**src/rtl/pipe_hazard_ctrl_pkg.sv**
```systemverilog
// Shared pipeline constants for the hazard controller: FSM state encoding,
// default memory-wait limit and the pipeline-register control bundle.
package pipe_hazard_ctrl_pkg;

    typedef enum logic [1:0] {
        ST_RUN   = 2'd0,
        ST_IWAIT = 2'd1,
        ST_DWAIT = 2'd2
    } state_e;

    localparam int unsigned MAX_WAIT_DEF = 255;

    typedef struct packed {
        logic pc_write;
        logic if_id_write;
        logic id_ex_write;
        logic ex_mem_write;
        logic if_id_flush;
        logic id_ex_flush;
    } ctrl_t;

    localparam ctrl_t CTRL_FREEZE = 6'b000000;
    localparam ctrl_t CTRL_BRANCH = 6'b111111;
    localparam ctrl_t CTRL_LDUSE  = 6'b001101;
    localparam ctrl_t CTRL_ISTALL = 6'b001100;
    localparam ctrl_t CTRL_RUN    = 6'b111100;

    function automatic logic is_wait(state_e s);
        return s != ST_RUN;
    endfunction

endpackage

```
**src/rtl/pipe_hazard_ctrl_if.sv**
```systemverilog
// Hazard-controller bundle: pipeline/memory status in, register enables out.
// master = pipeline side driving status, slave = hazard controller.
interface pipe_hazard_ctrl_if;
    import pipe_hazard_ctrl_pkg::*;

    logic [4:0]  id_rs1;
    logic [4:0]  id_rs2;
    logic        id_use_rs1;
    logic        id_use_rs2;
    logic [4:0]  ex_rd;
    logic        ex_mem_read;
    logic        ex_branch_taken;
    logic        imem_req;
    logic        imem_ready;
    logic        dmem_req;
    logic        dmem_ready;

    logic        pc_write;
    logic        if_id_write;
    logic        id_ex_write;
    logic        ex_mem_write;
    logic        if_id_flush;
    logic        id_ex_flush;
    logic        istall;
    logic        dstall;
    logic        wait_err;
    logic [15:0] stall_cycles;
    state_e      state;
    logic [7:0]  wait_cnt;

    modport master (
        output id_rs1, id_rs2, id_use_rs1, id_use_rs2, ex_rd,
        output ex_mem_read, ex_branch_taken,
        output imem_req, imem_ready, dmem_req, dmem_ready,
        input  pc_write, if_id_write, id_ex_write, ex_mem_write,
        input  if_id_flush, id_ex_flush, istall, dstall,
        input  wait_err, stall_cycles, state, wait_cnt
    );

    modport slave (
        input  id_rs1, id_rs2, id_use_rs1, id_use_rs2, ex_rd,
        input  ex_mem_read, ex_branch_taken,
        input  imem_req, imem_ready, dmem_req, dmem_ready,
        output pc_write, if_id_write, id_ex_write, ex_mem_write,
        output if_id_flush, id_ex_flush, istall, dstall,
        output wait_err, stall_cycles, state, wait_cnt
    );

endinterface

```
**src/rtl/stall_wdog.sv**
```systemverilog
// Memory-wait watchdog: counts cycles spent in a wait state, sets sticky err.
// Ports: clk, rst, state/state_nx (current/next FSM state), cnt, wait_err.
module stall_wdog
    import pipe_hazard_ctrl_pkg::*;
#(
    parameter int unsigned MAX_WAIT = MAX_WAIT_DEF
) (
    input  logic       clk,
    input  logic       rst,
    input  state_e     state,
    input  state_e     state_nx,
    output logic [7:0] cnt,
    output logic       wait_err
);

    localparam logic [7:0] LIMIT = 8'(MAX_WAIT);

    logic [7:0] cnt_nx;
    logic       err_nx;

    // Any state change restarts the count, so DWAIT->IWAIT starts fresh.
    always_comb begin
        cnt_nx = cnt;
        if (state_nx != state) begin
            cnt_nx = '0;
        end else if (is_wait(state) && cnt != LIMIT) begin
            cnt_nx = cnt + 8'd1;
        end
        err_nx = wait_err | (cnt_nx == LIMIT);
    end

    always_ff @(posedge clk or posedge rst) begin
        if (rst) begin
            cnt      <= '0;
            wait_err <= 1'b0;
        end else begin
            cnt      <= cnt_nx;
            wait_err <= err_nx;
        end
    end

endmodule

```
**src/rtl/pipe_hazard_ctrl.sv**
```systemverilog
// Pipeline hazard controller: load-use, branch, I/D memory stall decisions.
// Ports: clk, rst, bus (slave side of pipe_hazard_ctrl_if).
module pipe_hazard_ctrl
    import pipe_hazard_ctrl_pkg::*;
#(
    parameter int unsigned MAX_WAIT = MAX_WAIT_DEF
) (
    input logic               clk,
    input logic               rst,
    pipe_hazard_ctrl_if.slave bus
);

    state_e      state;
    state_e      state_nx;
    logic        dstall;
    logic        imem_wait;
    logic        istall;
    logic        load_use;
    logic        sel_frz;
    logic        sel_br;
    logic        sel_lu;
    logic        sel_is;
    logic        redirect_pending;
    logic        redirect_done;
    logic        lu_hold;
    logic [15:0] stall_cycles;
    logic [7:0]  wait_cnt;
    logic        wait_err;
    ctrl_t       ctrl;

    always_comb begin
        dstall    = bus.dmem_req & ~bus.dmem_ready;
        imem_wait = bus.imem_req & ~bus.imem_ready;
        istall    = imem_wait & ~dstall;
        load_use  = bus.ex_mem_read & (bus.ex_rd != 5'd0)
                  & ((bus.id_use_rs1 & (bus.id_rs1 == bus.ex_rd))
                  |  (bus.id_use_rs2 & (bus.id_rs2 == bus.ex_rd)));
        // Mutually exclusive selects encode the priority order.
        sel_frz = rst | dstall;
        sel_br  = ~sel_frz & bus.ex_branch_taken;
        // lu_hold keeps a load-use bubble to a single cycle.
        sel_lu  = ~sel_frz & ~bus.ex_branch_taken & load_use & ~lu_hold;
        sel_is  = ~sel_frz & ~bus.ex_branch_taken & ~sel_lu & istall;
        redirect_done = redirect_pending & bus.imem_ready & ~dstall;
    end

    always_comb begin
        ctrl = CTRL_RUN;
        unique case (1'b1)
            sel_frz: ctrl = CTRL_FREEZE;
            sel_br:  ctrl = CTRL_BRANCH;
            sel_lu:  ctrl = CTRL_LDUSE;
            sel_is:  ctrl = CTRL_ISTALL;
            default: ctrl = CTRL_RUN;
        endcase
        // Late fetch data belongs to the wrong path after a redirect.
        if (redirect_done && !rst) begin
            ctrl.if_id_flush = 1'b1;
        end
    end

    always_comb begin
        state_nx = state;
        unique case (state)
            ST_RUN: begin
                if (dstall)      state_nx = ST_DWAIT;
                else if (istall) state_nx = ST_IWAIT;
            end
            ST_IWAIT: begin
                if (dstall)              state_nx = ST_DWAIT;
                else if (bus.imem_ready) state_nx = ST_RUN;
            end
            ST_DWAIT: begin
                if (bus.dmem_ready) begin
                    state_nx = imem_wait ? ST_IWAIT : ST_RUN;
                end
            end
            default: state_nx = ST_RUN;
        endcase
    end

    always_ff @(posedge clk or posedge rst) begin
        if (rst) begin
            state            <= ST_RUN;
            redirect_pending <= 1'b0;
            lu_hold          <= 1'b0;
            stall_cycles     <= '0;
        end else begin
            state   <= state_nx;
            lu_hold <= sel_lu | (dstall & lu_hold);
            if (sel_br && imem_wait) begin
                redirect_pending <= 1'b1;
            end else if (redirect_done) begin
                redirect_pending <= 1'b0;
            end
            if (!ctrl.pc_write && stall_cycles != 16'hFFFF) begin
                stall_cycles <= stall_cycles + 16'd1;
            end
        end
    end

    stall_wdog #(
        .MAX_WAIT (MAX_WAIT)
    ) u_wdog (
        .clk      (clk),
        .rst      (rst),
        .state    (state),
        .state_nx (state_nx),
        .cnt      (wait_cnt),
        .wait_err (wait_err)
    );

    assign bus.pc_write     = ctrl.pc_write;
    assign bus.if_id_write  = ctrl.if_id_write;
    assign bus.id_ex_write  = ctrl.id_ex_write;
    assign bus.ex_mem_write = ctrl.ex_mem_write;
    assign bus.if_id_flush  = ctrl.if_id_flush;
    assign bus.id_ex_flush  = ctrl.id_ex_flush;
    assign bus.istall       = istall;
    assign bus.dstall       = dstall;
    assign bus.wait_err     = wait_err;
    assign bus.stall_cycles = stall_cycles;
    assign bus.state        = state;
    assign bus.wait_cnt     = wait_cnt;

endmodule
```
**src/flat_wrapper.sv**
```systemverilog
// flat-port wrapper written by rule: the top's interface ports become plain ports
module pipe_hazard_ctrl_flat import pipe_hazard_ctrl_pkg::*;
#(
    parameter int unsigned MAX_WAIT = MAX_WAIT_DEF
)
  (clk, rst, bus_id_rs1, bus_id_rs2, bus_id_use_rs1, bus_id_use_rs2, bus_ex_rd, bus_ex_mem_read, bus_ex_branch_taken, bus_imem_req, bus_imem_ready, bus_dmem_req, bus_dmem_ready, bus_pc_write, bus_if_id_write, bus_id_ex_write, bus_ex_mem_write, bus_if_id_flush, bus_id_ex_flush, bus_istall, bus_dstall, bus_wait_err, bus_stall_cycles, bus_state, bus_wait_cnt);
  pipe_hazard_ctrl_if bus_i ();
  input logic clk;
  input logic rst;
  input wire logic [$bits(bus_i.id_rs1)-1:0] bus_id_rs1;
  input wire logic [$bits(bus_i.id_rs2)-1:0] bus_id_rs2;
  input wire logic [$bits(bus_i.id_use_rs1)-1:0] bus_id_use_rs1;
  input wire logic [$bits(bus_i.id_use_rs2)-1:0] bus_id_use_rs2;
  input wire logic [$bits(bus_i.ex_rd)-1:0] bus_ex_rd;
  input wire logic [$bits(bus_i.ex_mem_read)-1:0] bus_ex_mem_read;
  input wire logic [$bits(bus_i.ex_branch_taken)-1:0] bus_ex_branch_taken;
  input wire logic [$bits(bus_i.imem_req)-1:0] bus_imem_req;
  input wire logic [$bits(bus_i.imem_ready)-1:0] bus_imem_ready;
  input wire logic [$bits(bus_i.dmem_req)-1:0] bus_dmem_req;
  input wire logic [$bits(bus_i.dmem_ready)-1:0] bus_dmem_ready;
  output wire logic [$bits(bus_i.pc_write)-1:0] bus_pc_write;
  output wire logic [$bits(bus_i.if_id_write)-1:0] bus_if_id_write;
  output wire logic [$bits(bus_i.id_ex_write)-1:0] bus_id_ex_write;
  output wire logic [$bits(bus_i.ex_mem_write)-1:0] bus_ex_mem_write;
  output wire logic [$bits(bus_i.if_id_flush)-1:0] bus_if_id_flush;
  output wire logic [$bits(bus_i.id_ex_flush)-1:0] bus_id_ex_flush;
  output wire logic [$bits(bus_i.istall)-1:0] bus_istall;
  output wire logic [$bits(bus_i.dstall)-1:0] bus_dstall;
  output wire logic [$bits(bus_i.wait_err)-1:0] bus_wait_err;
  output wire logic [$bits(bus_i.stall_cycles)-1:0] bus_stall_cycles;
  output wire logic [$bits(bus_i.state)-1:0] bus_state;
  output wire logic [$bits(bus_i.wait_cnt)-1:0] bus_wait_cnt;
  assign bus_i.id_rs1 = bus_id_rs1;
  assign bus_i.id_rs2 = bus_id_rs2;
  assign bus_i.id_use_rs1 = bus_id_use_rs1;
  assign bus_i.id_use_rs2 = bus_id_use_rs2;
  assign bus_i.ex_rd = bus_ex_rd;
  assign bus_i.ex_mem_read = bus_ex_mem_read;
  assign bus_i.ex_branch_taken = bus_ex_branch_taken;
  assign bus_i.imem_req = bus_imem_req;
  assign bus_i.imem_ready = bus_imem_ready;
  assign bus_i.dmem_req = bus_dmem_req;
  assign bus_i.dmem_ready = bus_dmem_ready;
  assign bus_pc_write = bus_i.pc_write;
  assign bus_if_id_write = bus_i.if_id_write;
  assign bus_id_ex_write = bus_i.id_ex_write;
  assign bus_ex_mem_write = bus_i.ex_mem_write;
  assign bus_if_id_flush = bus_i.if_id_flush;
  assign bus_id_ex_flush = bus_i.id_ex_flush;
  assign bus_istall = bus_i.istall;
  assign bus_dstall = bus_i.dstall;
  assign bus_wait_err = bus_i.wait_err;
  assign bus_stall_cycles = bus_i.stall_cycles;
  assign bus_state = bus_i.state;
  assign bus_wait_cnt = bus_i.wait_cnt;
  pipe_hazard_ctrl #(.MAX_WAIT(MAX_WAIT)) u_core (.clk(clk), .rst(rst), .bus(bus_i));
endmodule
```
**config.mk**
```make
export PLATFORM = ihp-sg13g2
export DESIGN_NAME = pipe_hazard_ctrl_flat
export DESIGN_NICKNAME = d
export VERILOG_FILES = /design/src/rtl/pipe_hazard_ctrl_pkg.sv /design/src/rtl/pipe_hazard_ctrl_if.sv /design/src/rtl/stall_wdog.sv /design/src/rtl/pipe_hazard_ctrl.sv /design/src/flat_wrapper.sv
export SDC_FILE = /design/constraint.sdc
export NUM_CORES = 1
export LEC_CHECK = 0
export ABC_AREA = 1
export BUFFER_PORTS_ARGS = -buffer_cell sg13g2_buf_4
export CAP_MARGIN = 40
export CELL_PAD_IN_SITES_DETAIL_PLACEMENT = 1
export CELL_PAD_IN_SITES_GLOBAL_PLACEMENT = 1
export CORE_MARGIN = 17
export CORE_UTILIZATION = 42
export CTS_CLUSTER_DIAMETER = 60
export DETAILED_ROUTE_END_ITERATION = 10
export PLACE_DENSITY_LB_ADDON = 0.1
export SETUP_SLACK_MARGIN = 0.02
export SKIP_LAST_GASP = 1
export SLEW_MARGIN = 10
export SYNTH_ARGS = -nofsm -noshare
export SYNTH_HDL_FRONTEND = slang
export SYNTH_SLANG_ARGS = --single-unit
```
**constraint.sdc**
```tcl
create_clock -name clk -period 3.7 [get_ports clk]
set_input_delay 0.185 -clock clk [delete_from_list [all_inputs] [get_ports clk]]
set_output_delay 0.185 -clock clk [all_outputs]
set_load 0.02 [all_outputs]
```
==> results of run 1 <==
==> state kept, by name, summed over array words and instances, names as in the netlist <==
name                     count
u_core.u_wdog.cnt            8
u_core.bus.stall_cycles     16
u_core.u_wdog.wait_err       1
u_core.redirect_pending      1
u_core.bus.state             2
u_core.lu_hold               1
==> stage by stage <==
| step | hold slack, ps | total power, mW | setup slack (ps) | cells | util (%) |
|---|---|---|---|---|---|
| after detailed placement | 280 | 0.695 | 1640 | 292 | 55.9 |
| after CTS | 161 | 0.863 | 1620 | 304 | 58.0 |
| final | 167 | 0.853 | 1650 | 304 | 58.0 |
| after global routing | 158 | 0.895 | 1360 | 304 | 58.0 |
| after global placement | 275 | 0.692 | 1690 | 292 | 55.9 |
| after floorplan | 270 | 0.606 | 2100 | 231 | - |
==> path summary, 6_finish.rpt <==
check / cells after the start / endpoint / start / slack (ps)
setup / recovery: 12 / u_core.bus.stall_cycles[2] / u_core.bus.stall_cycles[0] / 1650
hold / removal: 3 / u_core.lu_hold / bus_dmem_req / 170
setup reg to reg: 12 / u_core.bus.stall_cycles[2] / u_core.bus.stall_cycles[0] / 1650
hold reg to reg: 1 / u_core.u_wdog.wait_err / u_core.u_wdog.wait_err / 290
max in group asynchronous: 4 / u_core.u_wdog.wait_err / rst / 2930
min in group asynchronous: 2 / u_core.bus.stall_cycles[14] / rst / 260
==> routing by layer <==
metal / up-vias / GRT usage [%] / part of all wire, %
Metal4: 3 / 0 / 0.84
Metal5: - / 0 / 0.37
Metal2: 707 / 17.0 / 59
Metal3: 21 / 9.44 / 39
Metal1: 901 / - / -
==> layout make-up <==
cell class / instances / area (µm²) / area share [%]
inverter: 42 / 229 / 5.49
multi-input combinational: 154 / 1450 / 34.9
sequential: 29 / 1420 / 34.1
timing repair buffer: 67 / 914 / 22.0
clock inverter: 3 / 16.3 / 0.392
clock buffer: 9 / 131 / 3.14
==> cell usage after synthesis <==
cell and number:
o21ai_1 7, xnor2_1 10, buf_4 2, nor4_1 1, nor2_1 23, nand3_1 21
buf_8 1, dfrbpq_1 29, or2_1 2, a221oi_1 2, a21oi_2 1, a21oi_1 8
xor2_1 5, nor3_1 8, nand4_1 7, nor2b_1 1, nand2_2 12, nor3_2 3
a21o_1 1, inv_1 42, buf_1 3, and2_1 2, nand2_1 36, nand2b_1 2
a22oi_1 2
==> worst reg2reg max path: cells and delay by family, from the launching register on <==
| family | cells | stage delay [ps] |
|---|---|---|
| buffers and inverters | 2 | 340 |
| and+or+nand+nor | 10 | 1340 |
| DFF | 1 | 250 |
==> kinds of logic (layout without fill, tap and decap cells) <==
family	Yosys count	in the layout	share of synthesized area (%)
buffers and inverters	48	121	9.54
AND/OR/NAND/NOR	118	118	32.2
XOR/XNOR	15	15	6.85
AO/OA/AOI/OAI	21	21	6.74
flip-flops	29	29	44.7
==> layout by cell type (no fill, tap or decap), types with 2 or more instances in the layout <==
master,count
or2_1,2
nor3_1,8
xnor2_1,10
nand2_2,12
buf_1,8
nand2_1,36
a22oi_1,2
a21oi_1,8
buf_4,68
nor2_1,23
nor3_2,3
nand3_1,21
o21ai_1,7
a221oi_1,2
xor2_1,5
dfrbpq_1,29
nand4_1,7
and2_1,2
nand2b_1,2
inv_1,45
==> report_power, final <==
| part | internal [mW] | total (mW) | switching (mW) |
|---|---|---|---|
| Clock | 0.0911 | 0.167 | 0.0754 |
| Sequential | 0.476 | 0.505 | 0.0287 |
| Combinational | 0.0892 | 0.182 | 0.0928 |
==> impl_metrics.csv, run 1 <==
group,metric,value,unit
run_status,status,"completed",
yosys,yosysTopAreaCellShare,44.7,%
setup_path,crit_slowest_cell,"nand4_1",
cells_and_area,syn2layout_area_growth,31.1,%
yosys,synth-seq-cells,29,
timing,final.period_utilization,55.4,%
clocking,cts_setup_buffers,0,
grt,grt-ovfl-total,0,
yosys,yosysWarnings,1,
timing,timing_hold_violations_final,0,
detailed_routing,vias_per_cell,5.37,
yosys,synth.area.top_cells,"dfrbpq_1 45%, nand2_1 8.2%, inv_1 7.2%",
detailed_routing,drc_errors,0,
placement,dpl_cell_area,0.00402,mm²
setup_path,max_stage_delay,280,ps
setup_path,crit_family,"simple AND/OR/NAND/NOR gates",
grt,first_global_vias,1731,
yosys,yosysSeqAreaShare,44.7,%
setup_path,crit_path_start_kind,"flip-flop",
detailed_routing,post_drt_wl_per_cell,21.6,µm
setup_path,path_buf_inv,2,
detailed_routing,via_count,1632,
setup_path,setup.worst_path.class,"reg2reg",
timing,max-slew-margin-rel,88.9,%
pwr,p_per_area,205,mW/mm²
timing,finalSetupTns,0,ps
timing,setup_viol,0,
min_path,min_path_type,"in2reg",
clocking,cts_buffer_depth,2,
detailed_routing,drt_iter0_markers,63,
cells_and_area,nets,328,
detailed_routing,wl_metal2,3890,µm
grt,grt_usage,6.39,%
detailed_routing,antenna_left,0,
cells_and_area,final_cell_area,0.00416,mm²
placement,hpwl,5570,µm
yosys,avgSynthCellArea,13.8,µm²
grt,grt_pass1_wl,10500,µm
pwr,cellLeakagePower,181,nW
placement,port-buffer-count,59,
yosys,syn-num-nets,256,
timing,fanout_violations,0,
yosys,syn_inst,231,
clocking,holdBufCountCts,0,
floorplan,io_pins,60,
detailed_routing,routed_wirelength,6560,µm
cells_and_area,drive_above_1_share,27.6,%
timing,rsz0062_at_grt,"false",
clocking,ctsRootBufferMaster,"buf_4",
timing,tightest_slew,278,ps
yosys,synthesis.area,0.00318,mm²
grt,antenna_found_initial,0,
floorplan,core-area,0.00719,mm²
floorplan,num_tap_cells,0,
grt,grt_max_degree,9,
detailed_routing,wl_metal3,2580,µm
flow_run,drv_cap,0,
timing,max_freq,488,MHz
timing,maxSlewViolCount,0,
clocking,clock_latency,210,ps
cells_and_area,n_fill_cell,527,
floorplan,rows,22,
clocking,clkSinkCount,29,
detailed_routing,dr.pass1.iters,4,
clocking,cts_resized,0,
yosys,synth_top_cell_by_area,"dfrbpq_1",
setup_path,required,3800,ps
timing,finClkSkew,3.63,ps
floorplan,fp.dieH,121,µm
clocking,numCtsBuffers,9,
yosys,ys_types,25,
detailed_routing,wl_metal4,55,µm
floorplan,initial_core_util,44.2,%
cells_and_area,diodes,0,
clocking,cts_tree,"done",
clocking,cts.reportedPaths.clkPinSlew,40,ps
setup_path,cp_data_arrival_time,2150,ps
setup_path,endpoint_kind,"flip-flop",
setup_path,worstPathMaxFanout,8,
floorplan,die_w,121,µm
floorplan,die_area,0.0146,mm²
placement,place_congestion,0.459,
timing,period_needed,2050,ps
clocking,h-tree-depth,3,
pwr,ir_drop,3440,µV
setup_path,crit_chain,"nand2_2 -> nor3_2 -> nand4_1 -> nor3_2 -> nand4_1 -> nor3_2 -> nand3_1 -> buf_1 -> buf_1 -> nand2_1 -> nand2_1 -> nand2_1",
No activity file was read; power rests on OpenSTA's default activity.
==> run 2, diff against run 1 <==
CORE_UTILIZATION = 35   (was 42)
clock period = 1.7 ns   (was 3.7 ns; I/O delays follow)
==> run 2 against run 1 <==
Net effect: power is 120% higher; final cell count is 5.6% higher; combinational power is 140% higher; cell area is 3.7% higher; sequential power is 110% higher; global-route usage is 0.34 points lower; critical endpoint is now u_core.bus.stall_cycles[10]; clock skew is 0.65 ps lower.
==> impl_metrics.csv, run 2 (synthesis gave the netlist of run 1 again) <==
group,metric,value,unit
placement,hpwl,5890,µm
timing,maxSlewViolCount,0,
grt,antenna_found_initial,0,
setup_path,crit_path_start_kind,"flip-flop",
timing,max_freq,614,MHz
floorplan,die_w,129,µm
min_path,hp-start,"bus_dmem_req",
clocking,numCtsBuffers,9,
timing,tightest_slew,228,ps
detailed_routing,drt_iter0_markers,57,
grt,top_usage_layer,"Metal2",
cells_and_area,diodes,0,
detailed_routing,via_count,1678,
clocking,cts_tree,"done",
floorplan,initial_core_util,37.0,%
timing,finClkSkew,2.98,ps
floorplan,io_pins,60,
setup_path,path_buf_inv,3,
floorplan,core-area,0.00858,mm²
grt,grt_usage,6.04,%
setup_path,worstPathMaxFanout,6,
grt,metal3_usage,9.08,%
placement,place_congestion,0.474,
timing,fanout_violations,0,
floorplan,die_area,0.0167,mm²
cells_and_area,n_fill_cell,638,
floorplan,rows,24,
floorplan,num_tap_cells,0,
setup_path,crit_family,"simple AND/OR/NAND/NOR gates",
timing,period_needed,1630,ps
grt,grt_max_degree,9,
timing,final.period_utilization,95.9,%
setup_path,crit_chain,"inv_1 -> nor3_2 -> nand4_1 -> nor3_2 -> nand4_1 -> nor3_2 -> nand3_1 -> buf_1 -> nand2_2 -> buf_2 -> nand2_2 -> nand2_1",
cells_and_area,top_regs,"u_core.bus.stall_cycles x16, u_core.u_wdog.cnt x8, u_core.bus.state x2",
detailed_routing,antenna_left,0,
cells_and_area,drive_above_1_share,28.3,%
grt,first_global_vias,1750,
cells_and_area,nets,345,
cells_and_area,largest-register,"u_core.bus.stall_cycles",
grt,grt-ovfl-total,0,
setup_path,crit_top_cell,"nor3_2",
clocking,h-tree-depth,3,
setup_path,critPathLaunch,"u_core.bus.stall_cycles[2]",
clocking,clock_latency,220,ps
cells_and_area,final_cell_area,0.00432,mm²
setup_path,endpoint_kind,"flip-flop",
cells_and_area,largest_reg_flops,16,
timing,max-slew-margin-rel,90.9,%
setup_path,required,1800,ps
timing,finalSetupTns,0,ps
timing,setup_viol,0,
min_path,min_path_type,"in2reg",
grt,grtUsagemetal4,0,%
detailed_routing,post_drt_wl_per_cell,22.2,µm
placement,port-buffer-count,59,
clocking,clkSinkCount,29,
clocking,cts_buffer_depth,2,
clocking,cts.reportedPaths.clkPinSlew,40,ps
timing,timing_hold_violations_final,0,
grt,grt.metal2_usage,15.9,%
setup_path,cp_data_arrival_time,1730,ps
placement,dpl_cell_area,0.00410,mm²
timing,whs,60.8,ps
detailed_routing,drc_errors,0,
setup_path,setup.worst_path.class,"reg2reg",
flow_run,drv_cap,0,
setup_path,r2r_start,"u_core.bus.stall_cycles[2]",
clocking,ctsRootBufferMaster,"buf_4",
pwr,ir_drop,3510,µV
setup_path,max_stage_delay,200,ps
run_status,status,"completed",
detailed_routing,dr.pass1.iters,4,
cells_and_area,final_common_cell,"buf_4",
detailed_routing,vias_per_cell,5.23,
grt,grt_pass1_wl,11100,µm
pwr,cellLeakagePower,257,nW
cells_and_area,syn2layout_area_growth,36.0,%
floorplan,fp.dieH,129,µm
setup_path,crit_slowest_cell,"dfrbpq_1",
pwr,p_per_area,439,mW/mm²
detailed_routing,routed_wirelength,7130,µm
cells_and_area,layout_common_cells,"68 x buf_4, 45 x inv_1, 36 x nand2_1",
pwr,totalPowerFinal,1.90,mW
run 2: cell types whose count changed in the layout (fill, tap and decap cells not counted), sizes merged:
cell  previous run  this run
buf             76        93
run 2: stage by stage:
step | util [%] | worst slack, ps | std cells
detailed placement | 47.8 | 95.8 | 301
floorplan | - | 101 | 231
global placement | 47.8 | 168 | 301
finish | 50.4 | 70.1 | 321
global route | 50.4 | -63.9 | 321
CTS | 49.5 | 78.0 | 313
run 2: what timing repair did:
item                                   in CTS  in global routing
setup buffers                               0                  8
setup endpoints to repair                   0                 13
hold buffers                                0                  0
resized for setup                           0                  5
endpoints found under the hold margin       0                  0
run 2: worst paths after layout:
kind                                                to  slack (ps)  cells past startpoint
max in group asynchronous   u_core.bus.stall_cycles[7]        1060                      4
min in group asynchronous               u_core.lu_hold         110                      2
hold reg to reg                 u_core.u_wdog.wait_err         290                      1
setup / recovery           u_core.bus.stall_cycles[10]          70                     12
setup reg to reg           u_core.bus.stall_cycles[10]          70                     12
hold / removal                          u_core.lu_hold          60                      3
run 2: layer usage:
layer   part of all wire, %  wire, µm
Metal3                   42      3020
Metal5                    0         0
Metal4                 0.18        13
Metal2                   58      4100
run 2: layout make-up:
| cell class | count | area [µm²] | share of cell area, % |
|---|---|---|---|
| Clock buffer | 9 | 131 | 3.02 |
| Clock inverter | 3 | 16.3 | 0.378 |
| Inverter | 42 | 229 | 5.29 |
| Multi-Input combinational cell | 154 | 1460 | 33.8 |
| Sequential cell | 29 | 1420 | 32.9 |
| Timing Repair Buffer | 84 | 1060 | 24.6 |
run 2: report_power, final:
group	total [mW]	internal, mW	switching (mW)
Sequential	1.08	1.04	0.0487
Clock	0.367	0.198	0.168
Combinational	0.444	0.212	0.232
run 2: worst reg2reg max path: stages, from the launching register on:
cell and delay [ps]:
dfrbpq_1 200, inv_1 70, nor3_2 100, nand4_1 160, nor3_2 150, nand4_1 160
nor3_2 150, nand3_1 140, buf_1 120, nand2_2 80, buf_2 110, nand2_2 40
nand2_1 30
